**src/rtl/mips_div_unit.sv**
```systemverilog
// Iterative radix-2 restoring divider for MIPS DIV/DIVU. It runs 32 iterations and then one
// sign/zero fix-up cycle. The quotient is held on lo and the remainder on hi.
module mips_div_unit #(
    parameter int WIDTH = 32
) (
    input  logic             clk,
    input  logic             reset,
    input  logic             clock_enable,
    input  logic             start,
    input  logic             is_signed,
    input  logic [WIDTH-1:0] dividend,
    input  logic [WIDTH-1:0] divisor,
    output logic             busy,
    output logic             done,
    output logic [WIDTH-1:0] lo,
    output logic [WIDTH-1:0] hi,
    output logic             div_by_zero
);
    localparam int            CW        = $clog2(WIDTH);
    localparam logic [CW-1:0] LAST_ITER = CW'(WIDTH - 1);

    typedef enum logic [1:0] {IDLE, RUN, FIX, DONE} state_t;

    state_t           state_reg, state_next;
    logic [CW-1:0]    iter_reg;
    logic [WIDTH-1:0] quot_reg, rem_reg, dsor_reg, raw_dvd_reg;
    logic             dvd_neg_reg, dsor_neg_reg, dsor_zero_reg;
    logic [WIDTH-1:0] lo_reg, hi_reg;
    logic             dbz_reg;

    logic             accept;
    logic             dvd_neg, dsor_neg;
    logic [WIDTH-1:0] dvd_mag, dsor_mag;
    logic [WIDTH:0]   rem_shift;
    logic             trial_ok;
    logic [WIDTH-1:0] trial;
    logic [WIDTH-1:0] quot_fix, rem_fix;

    always_comb begin
        state_next = state_reg;
        accept     = 1'b0;
        case (state_reg)
            IDLE: begin
                if (start) begin
                    state_next = RUN;
                    accept     = 1'b1;
                end
            end
            RUN: begin
                if (iter_reg == LAST_ITER) state_next = FIX;
            end
            FIX:  state_next = DONE;
            DONE: begin
                if (start) begin
                    state_next = RUN;
                    accept     = 1'b1;
                end else begin
                    state_next = IDLE;
                end
            end
            default: state_next = IDLE;
        endcase
    end

    // The partial remainder is always below the divisor.
    // The subtract therefore only needs WIDTH bits once the 33-bit compare has passed.
    always_comb begin
        dvd_neg   = is_signed & dividend[WIDTH-1];
        dsor_neg  = is_signed & divisor[WIDTH-1];
        dvd_mag   = dvd_neg  ? -dividend : dividend;
        dsor_mag  = dsor_neg ? -divisor  : divisor;
        rem_shift = {rem_reg, quot_reg[WIDTH-1]};
        trial_ok  = (rem_shift >= {1'b0, dsor_reg});
        trial     = rem_shift[WIDTH-1:0] - dsor_reg;
        quot_fix  = (dvd_neg_reg ^ dsor_neg_reg) ? -quot_reg : quot_reg;
        rem_fix   = dvd_neg_reg ? -rem_reg : rem_reg;
    end

    always_ff @(posedge clk) begin
        if (reset) begin
            state_reg     <= IDLE;
            iter_reg      <= '0;
            quot_reg      <= '0;
            rem_reg       <= '0;
            dsor_reg      <= '0;
            raw_dvd_reg   <= '0;
            dvd_neg_reg   <= 1'b0;
            dsor_neg_reg  <= 1'b0;
            dsor_zero_reg <= 1'b0;
            lo_reg        <= '0;
            hi_reg        <= '0;
            dbz_reg       <= 1'b0;
        end else if (clock_enable) begin
            state_reg <= state_next;
            if (accept) begin
                dvd_neg_reg   <= dvd_neg;
                dsor_neg_reg  <= dsor_neg;
                dsor_zero_reg <= (divisor == '0);
                quot_reg      <= dvd_mag;
                dsor_reg      <= dsor_mag;
                raw_dvd_reg   <= dividend;
                rem_reg       <= '0;
                iter_reg      <= '0;
            end else if (state_reg == RUN) begin
                quot_reg <= {quot_reg[WIDTH-2:0], trial_ok};
                rem_reg  <= trial_ok ? trial : rem_shift[WIDTH-1:0];
                iter_reg <= iter_reg + CW'(1);
            end else if (state_reg == FIX) begin
                // A zero divisor returns all-ones and passes the dividend through unchanged.
                if (dsor_zero_reg) begin
                    lo_reg  <= '1;
                    hi_reg  <= raw_dvd_reg;
                    dbz_reg <= 1'b1;
                end else begin
                    lo_reg  <= quot_fix;
                    hi_reg  <= rem_fix;
                    dbz_reg <= 1'b0;
                end
            end
        end
    end

    assign busy        = (state_reg == RUN) || (state_reg == FIX);
    assign done        = (state_reg == DONE);
    assign lo          = lo_reg;
    assign hi          = hi_reg;
    assign div_by_zero = dbz_reg;
endmodule

```
**config.mk**
```make
export PLATFORM = asap7
export DESIGN_NAME = mips_div_unit
export DESIGN_NICKNAME = d
export VERILOG_FILES = /design/src/rtl/mips_div_unit.sv
export SDC_FILE = /design/constraint.sdc
export NUM_CORES = 1
export LEC_CHECK = 0
export BUFFER_PORTS_ARGS = -buffer_cell BUFx2_ASAP7_75t_R
export CAP_MARGIN = 20
export CORE_ASPECT_RATIO = 1.5
export CORE_MARGIN = 1
export CORE_UTILIZATION = 55
export CORNER = TC
export DETAILED_ROUTE_END_ITERATION = 10
export PLACE_DENSITY = 0.81
export SETUP_SLACK_MARGIN = 10.0
export SLEW_MARGIN = 20
export SYNTH_ARGS = -nofsm -noshare
export SYNTH_HDL_FRONTEND = slang
export SYNTH_SLANG_ARGS = --single-unit
```
**constraint.sdc**
```tcl
# times in ps, capacitances in fF
create_clock -name clk -period 480 [get_ports clk]
set_input_delay 96 -clock clk [delete_from_list [all_inputs] [get_ports clk]]
set_output_delay 96 -clock clk [all_outputs]
set_load 2 [all_outputs]
```
# Word level (Yosys, flattened, before mapping)
# Index checks and enable logic that the tools add are counted.
dict set report word_totals {
  regBits 203
  latchBits 0
  mem_bits_rw 0
  rom_bits 0
  in_bits 69
  out_inout_bits 67
  word_cells 59
  n_memories 0
}
dict set report op_classes {
  addsub 6
  multipliers 0
  n_div 0
  order_cmp 1
  n_eq_ne 6
  n_shift 0
  n_mux 20
  n_bitwise 5
  n_reduce_logical 9
}
# op count
set op_table {}
lappend op_table {{$mux 32} 11}
lappend op_table {{$neg 32->32} 4}
lappend op_table {{$ge 33x32->1} 1}
lappend op_table {{$logic_not 32->1} 1}
lappend op_table {{$sub 32x32->32} 1}
lappend op_table {{$mux 5} 2}
lappend op_table {{$pmux 2 s4} 1}
lappend op_table {{$add 5x1->5 const B} 1}
lappend op_table {{$eq 5x5->1 const B} 1}
lappend op_table {{$eq 2x2->1 const B} 2}
lappend op_table {{$mux 1} 4}
lappend op_table {{$mux 2} 2}
lappend op_table {{$ne 2x2->1 const B} 2}
lappend op_table {{$reduce_and 2->1} 2}
lappend op_table {{$reduce_and 4->1} 1}
lappend op_table {{$reduce_and 3->1} 1}
lappend op_table {{$and 1x1->1} 2}
lappend op_table {{$eq 2x1->1 const B} 1}
lappend op_table {{$logic_not 2->1} 1}
lappend op_table {{$not 1->1} 2}
lappend op_table {{$reduce_bool 2->1} 1}
lappend op_table {{$reduce_or 2->1} 1}
lappend op_table {{$logic_or 1x1->1} 1}
lappend op_table {{$xor 1x1->1} 1}

# Depth between registers and ports, before layout
dict set report depth {
  ltp_word 5
  mapped_depth 11
  depth_no_buf 11
}

# Worst setup path before layout
# Ideal clock, no wire load.
dict set report synth_path {
  kind {input port to flip-flop}
  from {in divisor[4]}
  to {reg dsor_reg[30]}
  setup_ps 6.8
  arrival_ps 484.7
  required_time_ps 473.2
  setup_slack_ps -11.5
  stages 9
  n_path_buf 0
  cell_sequence {OR5x1 -> OR5x1 -> OR4x1 -> OR3x1 -> OR4x1 -> OR3x1 -> NAND2x1 -> XNOR2x2 -> OA211x2}
}
dict set report synth_via {
  elab_chain_cells 2
}
# element line_no
set synth_lines {}
lappend synth_lines {{from (decl)} 12} ;# input logic [WIDTH-1:0] divisor,
lappend synth_lines {{$neg 32->32} 71} ;# dsor_mag = dsor_neg ? -divisor : divisor;
lappend synth_lines {{$mux 32} 71}
lappend synth_lines {{to (signal assigned)} 100} ;# dsor_reg <= dsor_mag;
lappend synth_lines {{to (decl)} 26} ;# logic [WIDTH-1:0] quot_reg, rem_reg, dsor_reg, raw_dvd_reg;
# No other way between the ends.
# A chain may end at the register's enable or synchronous reset.

# Worst setup path in the final report
dict set report layout_path {
  from {reg rem_reg[1]}
  to {reg rem_reg[29]}
}
dict set report layout_via {
  elab_chain_cells 4
  elab_cells_between_ends 5
  cone_classes {add/sub (1); order compare (1); mux (3)}
}
# element line_no
set layout_lines {}
lappend layout_lines {{from (decl)} 26}
lappend layout_lines {{from (signal assigned)} 106} ;# rem_reg <= trial_ok ? trial : rem_shift[WIDTH-1:0];
lappend layout_lines {{$sub 32x32->32 or $ge 33x32->1 (tied branches)} {74, 73}}
lappend layout_lines {{$mux 32 (*)} 106}
lappend layout_lines {{$mux 32 (*)} 104} ;# end else if (state_reg == RUN) begin
lappend layout_lines {{$mux 32 (*)} 95} ;# if (accept) begin
# Mark *: on every way between the ends. The rest lies on a longest branch, timed or not. The select of a mux whose other input is x is not followed.

==> results.txt <==
# clock sinks -> 203
Leakage power figure -> 223.6 nW
Cells on worst reg2reg path -> 10
Number of global-route vias before repair -> 14,030
Max Buffers Root-to-Sink -> 3
Global routing M3 resource utilization -> 26.53%
Final cycle utilization of the critical path -> 93.10%
Clock skew after layout -> 9.019 ps
Layout-stage area growth over the synthesis result -> 8.618%
Slew @ Worst Pin -> 205.3 ps
Vias after detailed routing -> 15,210
Routed length on M2 -> 1490 um
Routability-driven placement congestion ratio -> 0.6163
Maximum fanout along the worst path -> 12
Finish-stage setup viols -> 0
X dimension of the die -> 17.88 um
Worst R2R Start -> rem_reg[1]
Slew Viols, Final -> 0
Power per standard cell area -> 5910 nW/um^2
Global route hottest layer -> M3
Tightest hold margin -> 50.16 ps
Skew-Pair Late Insertion Delay -> 82 ps
Capture point of the worst path -> rem_reg[29]
Post-route core utilization -> 60.77%
Post-route total power -> 0.001335 W
Area after DPL -> 220.1 um^2
Area of the multi-input gates -> 133.4 um^2
Launching element of the worst setup path -> rem_reg[1]
Run status -> finished clean
All-Layer GR Usage -> 11.26%
Data required time at the worst endpoint -> 552 ps
Routed wire length -> 4481 um
Vias per cell -> 7.842
Total M4 wirelength after detailed routing -> 408 um
Crit Path Category -> reg2reg
Effective utilization at floorplan -> 55.95%
Iteration-0 DRC count of the detailed router -> 304
Worst supply voltage drop on vdd -> 4352 uV
I/O Buffers -> 135
I/O pins -> 136
Final worst-path setup slack -> 33.12 ps
Hold wc startpoint -> dividend[8]
Net count of the finished layout -> 1,829
CTS buffer count -> 13
Leading register cell type out of synthesis -> DFFHQNx1
Synth Area per Inst -> 0.1247 um^2
Clock transition at the register clock pins on the worst setup and hold paths after CTS -> 20 ps
Setup repair after global routing missed its margin -> false
Count of yosys warnings during synthesis -> 1
Rows -> 87
Arrival time at the worst endpoint -> 519 ps
M2 track utilization from global routing -> 23.11%
First-pass GRT wire length -> 6919 um
Register area share after synthesis -> 28.47%
Cell chosen for the clock root -> BUFx8
M3 routed WL -> 2462 um
Y dimension of the die -> 25.81 um
WL/cell -> 2.311 um
Maximum number of pins on one net before global-route repair -> 128
Number of failing hold endpoints at the final stage -> 0
Final instance area -> 225.8 um^2
Flop-to-flop setup slack -> 33 ps
Register cell area after layout -> 59.21 um^2
Post-Syn Instances -> 1,667
Global routing M4 resource utilization -> 1.988%
Class of the tightest hold or removal check -> in2reg
Fill count -> 1,899
Detailed Place HPWL -> 3464 um
Cts hold-fix bufs -> 0
Drt pass-1 iters -> 4
Top post-synthesis cells by area -> DFFHQNx1, XNOR2x2, OA211x2, OA21x2, AO21x1
H-tree levels -> 1
Flip-flop and latch count after synthesis -> 203
Post-detailed-route count of antenna-violating nets -> 0
Clock tree from TritonCTS -> built
Max Clock Freq -> 2238 MHz
Synth Cell Area -> 207.9 um^2
Terminus of the critical flop-to-flop path -> rem_reg[29]
Syn_nets -> 1,737
Pre-CTS setup slack -> -3.530 ps
Standard cell core area -> 371.7 um^2
Final critical-path required period -> 446.9 ps
Floorplan die area -> 461.4 um^2
Maximum capacitance violations -> 0
Distinct cell type count after synthesis -> 38
Fraction of layout instances using a drive strength above 1 -> 44.70%
Share of the synthesized area in the top cell type -> 28.47%
Type of origin of the critical path -> register
Antenna cells -> 0
Crit path capture type -> register
Residual overflow from global routing -> 0
Top cell type by total area after synthesis -> DFFHQNx1
Slew margin rel. -> 35.83%
Number of remaining DRC errors -> 0
Async SR Flop Fraction -> 0%
## kinds of logic after synthesis
group / synth area share [%]
xor+xnor: 14.27
simple gates: 21.00
fa+ha+maj: 0.9817
buf+inv: 7.363
flops: 28.47
compound gates: 27.92
## where the power goes
| part | switching, W | leakage, nW | internal, W |
|---|---|---|---|
| logic | 0.000166 | 170 | 0.000198 |
| registers | 0.0000231 | 45.0 | 0.000526 |
| clock network | 0.000183 | 8.62 | 0.000239 |
| total | 0.000372 | 224 | 0.000963 |
## layout by cell type, fill, tap and decap left out, drive strengths merged, types with 23 or more instances in the layout
cell type,synthesis,final
AND2,94,94
AND3,58,58
AND4,23,23
AO21,101,101
AO221,50,50
AO32,38,38
BUF,112,208
DFFHQN,203,203
INV,163,164
NAND2,89,89
NOR2,60,60
OA21,116,116
OA211,104,104
OR2,53,53
OR3,83,83
XNOR2,161,161
XOR2,24,24
## metrics by stage
step / cells / setup TNS [ps]
detailed placement: 1918 / -13.85
global placement: 1918 / 0
CTS: 1939 / 0
floorplan: 1667 / 0
global route: 1939 / 0
finish: 1939 / 0
## cells in the mapped netlist (50+ instances only)
cell,number
AO221x1,50
AO21x1,101
DFFHQNx1,203
NOR2x1,60
BUFx2,112
NAND2x1,89
AND3x1,58
OA211x2,104
AND2x2,94
OA21x2,116
OR3x1,83
XNOR2x2,161
INVx1,162
OR2x2,53
## worst min path at each step
| stage | endpoint | slack (ps) | cells past startpoint |
|---|---|---|---|
| 2_1_floorplan | hi[0] | 56 | 1 |
| 3_3_place_gp | hi[8] | 59 | 1 |
| 3_5_place_dp | lo[0] | 59 | 1 |
| 4_1_cts | dsor_reg[15] | 47 | 3 |
| 5_1_grt | dsor_reg[15] | 46 | 3 |
| 6_report | raw_dvd_reg[8] | 50 | 2 |
## critical path, stage by stage (launching register included)
cell      delay, ps
DFFHQNx2         77
INVx1            32
OA211x2          44
OA31x2           34
OA211x2          35
OR3x1            49
AO21x1           38
AO21x1           26
BUFx6f           25
AND2x2           31
AO222x2          44
## timing repair
| action | CTS | global route |
|---|---|---|
| setup buffers | 0 | 0 |
| gates resized for setup | 0 | 1 |
| endpoints found under the setup margin | 0 | 1 |
## final cells by class
| class | instances | share of cell area [%] |
|---|---|---|
| Timing Repair Buffer | 189 | 6.740 |
| Multi-Input combinational cell | 1189 | 59.08 |
| Inverter | 163 | 3.170 |
| Tap cell | 174 | 2.247 |
| Clock inverter | 2 | 0.2001 |
| Sequential cell | 203 | 26.22 |
| Clock buffer | 19 | 2.350 |
## routing by layer
layer  share of wire, %  vias to the layer above
M6                    0                        0
M3                   55                      785
M5                  2.7                        0
M7                    0                        -
M4                  9.1                      121
M2                   33                     8280
M1                    -                     6020
Note: power is estimated with default switching activity, not from simulation.
